[src/rtl/expand_sampler.sv]
// ----------------------------------------------------------------------------
// expand_sampler
//
// Rejection-sampling engine shared by ExpandA (RejNTTPoly) and ExpandS
// (RejBoundedPoly). For every polynomial it resets an external SHAKE core,
// absorbs the seed plus a 16-bit nonce, then pulls squeeze words into a bit
// buffer and tests candidates one per cycle. Accepted coefficients are
// packed LSB first into RAM words and written out.
//
// Ports
//   clk, rst_n          : clock, synchronous active-low reset
//   start, mode         : run request (mode 0 = ExpandA, 1 = ExpandS)
//   busy, done          : run in progress / one-cycle completion pulse
//   seed_addr/seed_data : seed word read port (1-cycle latency)
//   absorb_next         : SHAKE state reset pulse before each polynomial
//   shake_data_in, in_valid, in_last, last_len, in_ready : absorb stream
//   shake_data_out, out_valid, out_ready                 : squeeze stream
//   we, addr, din       : packed coefficient RAM write port
// ----------------------------------------------------------------------------
module expand_sampler #(
    parameter int K              = 8,
    parameter int L              = 7,
    parameter int ETA            = 2,
    parameter int N              = 256,
    parameter int Q              = 8380417,
    parameter int DATA_W         = 64,
    parameter int COEFF_WIDTH    = 24,
    parameter int COEFF_PER_WORD = 4,
    parameter int NTT_ADDR_WIDTH = 12,
    parameter int MAT_BASE       = 0,
    parameter int S_BASE         = 0
) (
    input  logic                                  clk,
    input  logic                                  rst_n,
    input  logic                                  start,
    input  logic                                  mode,
    output logic                                  busy,
    output logic                                  done,
    output logic [2:0]                            seed_addr,
    input  logic [DATA_W-1:0]                     seed_data,
    output logic                                  absorb_next,
    output logic [DATA_W-1:0]                     shake_data_in,
    output logic                                  in_valid,
    output logic                                  in_last,
    output logic [$clog2(DATA_W):0]               last_len,
    input  logic                                  in_ready,
    input  logic [DATA_W-1:0]                     shake_data_out,
    input  logic                                  out_valid,
    output logic                                  out_ready,
    output logic                                  we,
    output logic [NTT_ADDR_WIDTH-1:0]             addr,
    output logic [COEFF_WIDTH*COEFF_PER_WORD-1:0] din
);

    localparam int BUF_W     = DATA_W + 24;
    localparam int LEFT_W    = $clog2(BUF_W + 1);
    localparam int CNT_W     = $clog2(N + 1);
    localparam int SLOT_W    = (COEFF_PER_WORD > 1) ? $clog2(COEFF_PER_WORD) : 1;
    localparam int WPP       = N / COEFF_PER_WORD;
    localparam int PACK_W    = COEFF_WIDTH * COEFF_PER_WORD;
    localparam int SEED_A_M1 = 256 / DATA_W - 1;
    localparam int SEED_S_M1 = 512 / DATA_W - 1;
    localparam int NUM_A     = K * L;
    localparam int NUM_S     = K + L;

    typedef enum logic [2:0] {
        S_IDLE,
        S_INIT,
        S_ABSORB,
        S_NONCE,
        S_SAMPLE,
        S_NEXT,
        S_DONE
    } state_t;

    state_t                   state_q, state_d;
    logic                     mode_q, mode_d;
    logic [2:0]               seed_idx_q, seed_idx_d;
    logic [7:0]               r_q, r_d;
    logic [7:0]               s_q, s_d;
    logic [15:0]              poly_q, poly_d;
    logic [BUF_W-1:0]         bitbuf_q, bitbuf_d;
    logic [LEFT_W-1:0]        left_q, left_d;
    logic [CNT_W-1:0]         cnt_q, cnt_d;
    logic [PACK_W-1:0]        pack_q, pack_d;

    logic [LEFT_W-1:0]        cw;
    logic [2:0]               seed_last;
    logic [15:0]              last_poly;
    logic [15:0]              nonce;
    logic                     cand_ok;
    logic [COEFF_WIDTH-1:0]   cand_coeff;
    logic [COEFF_WIDTH-1:0]   cand_a;
    logic [COEFF_WIDTH-1:0]   q_c;
    logic [3:0]               nib;
    logic [3:0]               nib_mod5;
    logic [SLOT_W-1:0]        slot;
    logic [PACK_W-1:0]        packed_word;

    assign last_len = ($clog2(DATA_W) + 1)'(16);

    // Mode-dependent constants: candidate width, seed length, polynomial
    // count and the nonce layout ({r, s} for ExpandA, r for ExpandS).
    always_comb begin
        cw        = mode_q ? LEFT_W'(4) : LEFT_W'(24);
        seed_last = mode_q ? 3'(SEED_S_M1) : 3'(SEED_A_M1);
        last_poly = mode_q ? 16'(NUM_S - 1) : 16'(NUM_A - 1);
        nonce     = mode_q ? poly_q : {r_q, s_q};
    end

    // Candidate test on the low bits of the buffer. Negative ExpandS values
    // are folded to Q + value so every stored coefficient stays in [0, Q).
    always_comb begin
        q_c        = COEFF_WIDTH'(Q);
        cand_a     = COEFF_WIDTH'(bitbuf_q[22:0]);
        nib        = bitbuf_q[3:0];
        nib_mod5   = nib % 4'd5;
        cand_ok    = 1'b0;
        cand_coeff = '0;
        if (!mode_q) begin
            cand_ok    = (cand_a < q_c);
            cand_coeff = cand_a;
        end else if (ETA == 4) begin
            cand_ok    = (nib < 4'd9);
            cand_coeff = (nib <= 4'd4) ? COEFF_WIDTH'(4'd4 - nib)
                                       : q_c - COEFF_WIDTH'(nib - 4'd4);
        end else begin
            cand_ok    = (nib < 4'd15);
            cand_coeff = (nib_mod5 <= 4'd2) ? COEFF_WIDTH'(4'd2 - nib_mod5)
                                            : q_c - COEFF_WIDTH'(nib_mod5 - 4'd2);
        end
        slot        = cnt_q[SLOT_W-1:0];
        packed_word = pack_q | (PACK_W'(cand_coeff) << (int'(slot) * COEFF_WIDTH));
    end

    // Next-state and output logic. In SAMPLE a cycle either loads a squeeze
    // word (buffer short of one candidate) or consumes one candidate, never
    // both, which keeps the buffer within DATA_W+24 bits.
    always_comb begin
        state_d       = state_q;
        mode_d        = mode_q;
        seed_idx_d    = seed_idx_q;
        r_d           = r_q;
        s_d           = s_q;
        poly_d        = poly_q;
        bitbuf_d      = bitbuf_q;
        left_d        = left_q;
        cnt_d         = cnt_q;
        pack_d        = pack_q;
        busy          = (state_q != S_IDLE);
        done          = 1'b0;
        seed_addr     = 3'd0;
        absorb_next   = 1'b0;
        shake_data_in = '0;
        in_valid      = 1'b0;
        in_last       = 1'b0;
        out_ready     = 1'b0;
        we            = 1'b0;
        addr          = '0;
        din           = '0;

        case (state_q)
            S_IDLE: begin
                if (start) begin
                    mode_d  = mode;
                    poly_d  = '0;
                    r_d     = '0;
                    s_d     = '0;
                    state_d = S_INIT;
                end
            end
            S_INIT: begin
                absorb_next = 1'b1;
                bitbuf_d    = '0;
                left_d      = '0;
                cnt_d       = '0;
                pack_d      = '0;
                seed_idx_d  = '0;
                state_d     = S_ABSORB;
            end
            S_ABSORB: begin
                // The read address runs one word ahead of the word on the bus;
                // during a stall it repeats so seed_data stays put.
                in_valid      = 1'b1;
                shake_data_in = seed_data;
                seed_addr     = seed_idx_q;
                if (in_ready) begin
                    if (seed_idx_q == seed_last) begin
                        state_d = S_NONCE;
                    end else begin
                        seed_idx_d = seed_idx_q + 3'd1;
                        seed_addr  = seed_idx_q + 3'd1;
                    end
                end
            end
            S_NONCE: begin
                in_valid      = 1'b1;
                in_last       = 1'b1;
                shake_data_in = DATA_W'(nonce);
                if (in_ready) begin
                    state_d = S_SAMPLE;
                end
            end
            S_SAMPLE: begin
                if (left_q < cw) begin
                    out_ready = 1'b1;
                    if (out_valid) begin
                        bitbuf_d = bitbuf_q | (BUF_W'(shake_data_out) << left_q);
                        left_d   = left_q + LEFT_W'(DATA_W);
                    end
                end else begin
                    bitbuf_d = bitbuf_q >> cw;
                    left_d   = left_q - cw;
                    if (cand_ok) begin
                        cnt_d = cnt_q + CNT_W'(1);
                        if (slot == SLOT_W'(COEFF_PER_WORD - 1)) begin
                            we     = 1'b1;
                            din    = packed_word;
                            addr   = NTT_ADDR_WIDTH'((mode_q ? S_BASE : MAT_BASE)
                                     + int'(poly_q) * WPP
                                     + int'(cnt_q) / COEFF_PER_WORD);
                            pack_d = '0;
                        end else begin
                            pack_d = packed_word;
                        end
                        // Last coefficient: leftover bits are dropped here.
                        if (cnt_q == CNT_W'(N - 1)) begin
                            bitbuf_d = '0;
                            left_d   = '0;
                            state_d  = S_NEXT;
                        end
                    end
                end
            end
            S_NEXT: begin
                poly_d = poly_q + 16'd1;
                if (s_q == 8'(L - 1)) begin
                    s_d = '0;
                    r_d = r_q + 8'd1;
                end else begin
                    s_d = s_q + 8'd1;
                end
                state_d = (poly_q == last_poly) ? S_DONE : S_INIT;
            end
            S_DONE: begin
                done    = 1'b1;
                state_d = S_IDLE;
            end
            default: begin
                state_d = S_IDLE;
            end
        endcase
    end

    // State register with synchronous active-low reset.
    always_ff @(posedge clk) begin
        if (!rst_n) begin
            state_q    <= S_IDLE;
            mode_q     <= 1'b0;
            seed_idx_q <= '0;
            r_q        <= '0;
            s_q        <= '0;
            poly_q     <= '0;
            bitbuf_q   <= '0;
            left_q     <= '0;
            cnt_q      <= '0;
            pack_q     <= '0;
        end else begin
            state_q    <= state_d;
            mode_q     <= mode_d;
            seed_idx_q <= seed_idx_d;
            r_q        <= r_d;
            s_q        <= s_d;
            poly_q     <= poly_d;
            bitbuf_q   <= bitbuf_d;
            left_q     <= left_d;
            cnt_q      <= cnt_d;
            pack_q     <= pack_d;
        end
    end

endmodule

[config.mk]
export PLATFORM = asap7
export DESIGN_NAME = expand_sampler
export DESIGN_NICKNAME = d
export VERILOG_FILES = /design/src/rtl/expand_sampler.sv
export SDC_FILE = /design/constraint.sdc
export NUM_CORES = 1
export LEC_CHECK = 0
export ABC_AREA = 1
export BUFFER_PORTS_ARGS = -buffer_cell BUFx3_ASAP7_75t_R
export CAP_MARGIN = 0
export CORE_MARGIN = 1
export CORE_UTILIZATION = 56
export CORNER = TC
export CTS_CLUSTER_DIAMETER = 15
export DETAILED_ROUTE_END_ITERATION = 16
export PLACE_DENSITY = 0.85
export SYNTH_ARGS = -nofsm -noshare
export SYNTH_HDL_FRONTEND = slang
export SYNTH_SLANG_ARGS = --single-unit
[constraint.sdc]
# times in ps, capacitances in fF
create_clock -name clk -period 610 [get_ports clk]
set_input_delay 91.5 -clock clk [delete_from_list [all_inputs] [get_ports clk]]
set_output_delay 91.5 -clock clk [all_outputs]
set_load 10 [all_outputs]
==> out/results.ini, run 1 <==
[sta]
worst_pin_slew_ps=327
final.setup.worst_slack_ps=10.9
post-route-min-period_ps=599
setup_viol=0
timing.final.crit_share=0.982
slew_violations=26
rsz0062_at_grt=no
clock_skew_ps=9.00
slew_headroom=-0.0229
fmax_mhz=1670
tns_ps=0
final_hold_viol_count=0

[critical_path]
cp.depth=7
crit_buf_inv=2
crit_top_cell=NAND2x1
crit_path_start_kind=register
r2r_start=left_q[4]
cp.required_ps=519
endpoint=din[76]
cp.arrival_ps=508
r2r_setup_slack_ps=99
crit_chain=BUFx10, NAND2x1, NAND2x1, AND2x2, AO21x1, OA21x2, BUFx3
cp_max_fo=147
cp-end-kind=primary output
rr_worst_depth=11
crit_type=reg2out
slowest_delay_ps=77
timing.rr.end=pack_q[35]
crit_slowest_cell=DFFHQNx3
cp-startpoint=mode_q
path_delay_family=simple AND/OR/NAND/NOR gates

[global_route]
grt_pass1_vias=19300
grt_max_degree=148
grt_pass1_wl_mm=10.2
gr-total-overflow=0
grt_util_all_layers=0.139

[route]
drtPass1Iterations=4
dr_wl_m4_um=917
wl_m3_mm=3.24
ant_nets=0
drc=0
first_iter_violations=469
wl_m2_mm=2.30
vias_per_cell=7.81
routedWlPerCell_um=2.43
wl_mm=6.68
vias=21400

[clock_network]
cts_buffers=14
cts_buffer_depth=3
clkSinkCount=237
cts_hold_buf=0
clk_latency_ps=84
path_clk_slew_ps=17
cts_tree=done
htree_levels=1
cts-root-buf=BUFx8

[placed_design]
dpl_worst_slack_ps=95.0
placed_cell_area_um2=285
gp_congestion=0.648
hpwl_mm=5.09
port_buffers=315

[yosys]
synth_seq_cells=237
syn_area_per_cell_um2=0.111
synthCells=2385
yosys_warnings=1
ys.flop_type=DFFHQNx1
post_synth_num_cell_types=39
async_flop_share=0
synth-seq-area-share=0.262
syn-cell-area_um2=264

[final_layout]
area_growth_syn_to_layout_pct=10.9
layout.nets=2709
num_antenna_cells=0
drive_gt1_frac=0.303
design_area_um2=292

[power_and_ir_drop]
pwr_density_cell_mw_per_mm2=7530
power.leakage_uw=0.286
vdd_drop_max_mv=4.52

[floorplanning]
start_util=0.564
rows=80
die_w_um=23.7
dieArea_um2=562
ios=323
core_area_um2=468
die_h_um=23.7

[status]
status=finished with violations
failed_checks=max-slew violations

[worst_hold_path]
hold_path_class=in2reg

[flow_run]
cap_violations=0

==> power breakdown <==
group	internal, uW	switching [uW]
sequential	543	48.0
combinational	438	774
clock	229	171
total	1210	992
==> per-layer routing <==
layer  vias up  part of all wire  track usage
M4         247              0.14       0.0387
M3        1737              0.49        0.282
M5           4             0.033       0.0262
M1        8172                 -            -
M7           -                 0            0
M2       11200              0.34        0.326
M6           0                 0            0
==> cells in the mapped netlist (2+ instances only) <==
| library cell | count | area share |
|---|---|---|
| AND2x2 | 215 | 0.071 |
| AND3x1 | 46 | 0.015 |
| AND4x1 | 11 | 0.0043 |
| AO21x1 | 301 | 0.10 |
| AO221x1 | 6 | 0.0033 |
| AO22x1 | 12 | 0.0060 |
| AO32x1 | 16 | 0.0071 |
| AOI211x1 | 6 | 0.0040 |
| AOI21x1 | 211 | 0.093 |
| AOI22x1 | 6 | 0.0033 |
| BUFx2 | 144 | 0.040 |
| BUFx3 | 24 | 0.0080 |
| BUFx4f | 4 | 0.0018 |
| BUFx6f | 6 | 0.0033 |
| DFFHQNx1 | 237 | 0.26 |
| INVx1 | 226 | 0.037 |
| INVx2 | 8 | 0.0018 |
| NAND2x1 | 258 | 0.086 |
| NAND2x2 | 4 | 0.0022 |
| NAND3x1 | 26 | 0.016 |
| NOR2x1 | 298 | 0.099 |
| NOR2x2 | 4 | 0.0022 |
| NOR3x1 | 2 | 0.0012 |
| OA211x2 | 22 | 0.0097 |
| OA21x2 | 131 | 0.051 |
| OA22x2 | 4 | 0.0022 |
| OAI21x1 | 112 | 0.050 |
| OAI22x1 | 7 | 0.0039 |
| OR3x1 | 19 | 0.0063 |
| OR4x1 | 2 | 0.00077 |
| XNOR2x2 | 3 | 0.0018 |
| XOR2x2 | 7 | 0.0043 |
==> how the worst min path moves through the flow <==
stage	to	start	cells past startpoint
finish	mode_q	mode	2
global route	mode_q	mode	2
CTS	mode_q	mode	2
detailed placement	cnt_q[2]	cnt_q[2]	1
global placement	cnt_q[2]	cnt_q[2]	1
floorplan	cnt_q[2]	cnt_q[2]	1
==> repair_timing <==
| item | 4_1_cts | 5_1_grt |
|---|---|---|
| setup buffers | 0 | 1 |
| endpoints found under the setup margin | 0 | 41 |
| resized for setup | 0 | 4 |
==> cells by family (layout without fill, tap and decap cells) <==
group / after synthesis / count (layout) / synth area share
AO/OA/AOI/OAI: 834 / 834 / 0.333
AND/OR/NAND/NOR: 888 / 888 / 0.305
adder cells (fa/ha/maj): 1 / 1 / 0.000774
other: 2 / 7 / 0.000332
XOR/XNOR: 10 / 10 / 0.00608
flip-flops: 237 / 237 / 0.262
buffers and inverters: 413 / 605 / 0.0924
==> cells in the final DEF (no fill, tap or decap), types with 2 or more instances in the layout <==
cell	Yosys	routed
AO221x1	6	6
INVx1	226	220
AO32x1	16	16
BUFx24	0	4
OAI21x1	112	112
OA21x2	131	131
BUFx16f	0	12
NAND3x1	26	26
AND4x1	11	11
AO21x1	301	301
TIELOx1	1	6
AOI211x1	6	6
NOR2x1	298	298
AO22x1	12	12
AOI22x1	6	6
NOR3x1	2	2
OAI22x1	7	7
BUFx6f	6	5
OA22x2	4	4
OR3x1	19	19
NAND2x2	4	5
NAND2x1	258	257
AND3x1	46	46
DFFHQNx1	237	233
BUFx10	0	2
BUFx3	24	339
NOR2x2	4	4
INVx3	1	4
AND2x2	215	215
OR4x1	2	2
OA211x2	22	22
XNOR2x2	3	3
XOR2x2	7	7
INVx2	8	12
BUFx8	0	3
DFFHQNx3	0	2
AOI21x1	211	211
DFFHQNx2	0	2
==> sequential cells by signal (all words and copies together) (netlist names), 3 cells and up <==
signal	cells
seed_idx_q	3
bitbuf_q	88
pack_q	96
cnt_q	9
poly_q	16
state_q	3
left_q	5
r_q	8
s_q	8
==> stage by stage <==
stage | power [uW] | cells | utilization | hold WS (ps)
floorplan | 1650 | 2390 | - | 50.2
global placement | 1790 | 2717 | 0.610 | 51.5
detailed placement | 1810 | 2717 | 0.610 | 51.7
CTS | 2190 | 2741 | 0.625 | 35.4
global route | 2250 | 2742 | 0.625 | 33.4
finish | 2200 | 2742 | 0.625 | 36.6
==> layout make-up <==
type	count	area, um2
flip-flops and latches	237	69.2
inverters	235	10.6
tie cells	7	0.306
clock inverters	3	0.248
repair buffers	346	30.9
fillers	2371	175
well taps	160	4.67
multi-input cells	1733	170
clock buffers	21	6.44
Note: power is estimated with default switching activity, not from simulation.
==> inputs of run 2 (changes only) <==
Settings changed: CAP_MARGIN 0 to 20, SETUP_SLACK_MARGIN set to 30.0.
==> run 2 against run 1 <==
Compared with the run above:
- the run still ends with max-slew violations unresolved
- count of clock-buffer cells in the layout stayed put
- utilization rose by 0.24 points
- non-clock buffer count is 10 higher
- clock power is essentially flat
- total power is 0.24% higher
- critical path type unchanged
- fmax fell by 0.27%
- clock skew is essentially flat
- largest cell class unchanged
- global-route usage is essentially flat
==> out/results.ini, run 2 (synthesized netlist as in run 1, its figures left out) <==
[status]
status=finished with violations
failed_checks=max-slew violations

[route]
routedWlPerCell_um=2.43  ; -0.11%
vias=21600  ; +0.86%
dr_wl_m4_um=902  ; -1.6%
vias_per_cell=7.84  ; +0.49%
wl_m3_mm=3.25  ; +0.22%
wl_mm=6.69  ; +0.25%
wl_m2_mm=2.33  ; +1.2%
ant_nets=0  ; unchanged
drc=0  ; unchanged
drtPass1Iterations=4  ; unchanged
first_iter_violations=438  ; -6.6%

[global_route]
grt_pass1_vias=19300  ; -0.026%
grt_max_degree=148  ; unchanged
gr-total-overflow=0  ; unchanged
grt_util_all_layers=0.139  ; about the same
grt_pass1_wl_mm=10.2  ; about the same

[clock_network]
cts_hold_buf=0  ; unchanged
cts_buffers=14  ; unchanged
cts_tree=done
clkSinkCount=237  ; unchanged
cts_buffer_depth=3  ; unchanged
cts-root-buf=BUFx8
path_clk_slew_ps=18  ; about the same
htree_levels=1  ; unchanged
clk_latency_ps=84  ; about the same

[final_layout]
layout.nets=2719  ; +0.37%
top_register=pack_q
n_fill_cell=2359  ; -0.51%
mostFrequentLayoutCells=BUFx3, AO21x1, NOR2x1
drive_gt1_frac=0.309  ; +0.00578
largest_reg_flops=96  ; unchanged
mostFrequentLayoutCell=BUFx3
area_growth_syn_to_layout_pct=11.3
num_antenna_cells=0  ; unchanged
top_regs=pack_q: 96 flops, bitbuf_q: 88 flops, poly_q: 16 flops

[floorplanning]
die_w_um=23.7  ; unchanged
ios=323  ; unchanged
rows=80  ; unchanged
dieArea_um2=562  ; unchanged
die_h_um=23.7  ; unchanged
core_area_um2=468  ; unchanged
start_util=0.564  ; unchanged

[critical_path]
cp_max_fo=147  ; unchanged
rr_worst_depth=14  ; +3
slowest_delay_ps=77  ; about the same
cp.required_ps=519  ; about the same
crit_chain=BUFx10, NAND2x2, NAND2x1, AND2x2, AO21x1, OA21x2, BUFx3
cp-end-kind=primary output
crit_type=reg2out
cp.arrival_ps=509  ; +2 ps
crit_path_start_kind=register
crit_slowest_cell=DFFHQNx3

[sta]
clock_skew_ps=9.00  ; +0.000320 ps
timing.final.crit_share=0.985  ; +0.00266
post-route-min-period_ps=601  ; +1.63 ps
rsz0062_at_grt=yes
worst_pin_slew_ps=355  ; +27.6 ps
setup_viol=0  ; unchanged
final.setup.worst_slack_ps=9.31  ; -1.63 ps
fmax_mhz=1660  ; -0.27%
slew_headroom=-0.109  ; -0.0864
final_hold_viol_count=0  ; unchanged
tns_ps=0  ; unchanged
slew_violations=55  ; +110%

[power_and_ir_drop]
pwr_density_cell_mw_per_mm2=7520  ; -0.15%
vdd_drop_max_mv=4.49  ; -0.70%
power.leakage_uw=0.289  ; +0.94%

[worst_hold_path]
whs_path_depth=2  ; unchanged
hold_path_class=in2reg

[placed_design]
gp_congestion=0.648  ; unchanged
dpl_worst_slack_ps=95.0  ; unchanged
hpwl_mm=5.09  ; unchanged
port_buffers=315  ; unchanged

[flow_run]
cap_violations=0  ; unchanged

## run 2: cell count changes in the layout (fill, tap and decap cells not counted), sizes merged
cell  delta
BUF     +10
## run 2: where the power goes
part | internal [uW] | switching (uW) | total (uW)
clock network | 229 | 170 | 400
registers | 543 | 48.6 | 592
logic | 441 | 775 | 1220
## run 2: repair_timing
| item | CTS | global route |
|---|---|---|
| cloned | 0 | 0 |
| resized for setup | 7 | 8 |
| setup buffers | 1 | 10 |
| endpoints found under the setup margin | 47 | 48 |
## run 2: cell type report
type	count	area (um2)	share of cell area
multi-input combinational	1733	170	0.580
sequential	237	69.3	0.236
timing repair buffer	356	31.8	0.108
inverter	235	10.6	0.0362
clock buffer	21	6.44	0.0220
tap	160	4.67	0.0159
tie	7	0.306	0.00104
clock inverter	3	0.248	0.000844
## run 2: path summary, 6_finish.rpt
check                                  start      endpoint  slack (ps)
worst max-delay path                  mode_q       din[76]           9
worst min-delay path                    mode        mode_q          35
worst max register to register      cnt_q[1]     left_q[4]         105
worst min register to register  bitbuf_q[84]  bitbuf_q[84]          53
## run 2: metal layers
metal / GRT usage / share of wire
M2: 0.326 / 0.35
M3: 0.282 / 0.48
M4: 0.0387 / 0.13
M5: 0.0262 / 0.032
M6: 0 / 0.00090
M7: 0 / 0
## run 2: worst max-delay path: cells and delay by family (launching register included)
family / cells / cell delay (ps)
simple gates: 3 / 116
flops: 1 / 77
buf+inv: 2 / 72
compound gates: 2 / 54
## run 2: stage by stage
| stage | area [um2] | utilization | hold slack, ps | total power, uW | std cells |
|---|---|---|---|---|---|
| global placement | 285 | 0.610 | 51.5 | 1790 | 2717 |
| detailed placement | 285 | 0.610 | 51.7 | 1810 | 2717 |
| floorplan | 264 | - | 50.2 | 1650 | 2390 |
| global route | 294 | 0.628 | 33.4 | 2260 | 2752 |
| CTS | 292 | 0.625 | 35.4 | 2190 | 2742 |
| finish | 294 | 0.628 | 35.4 | 2210 | 2752 |
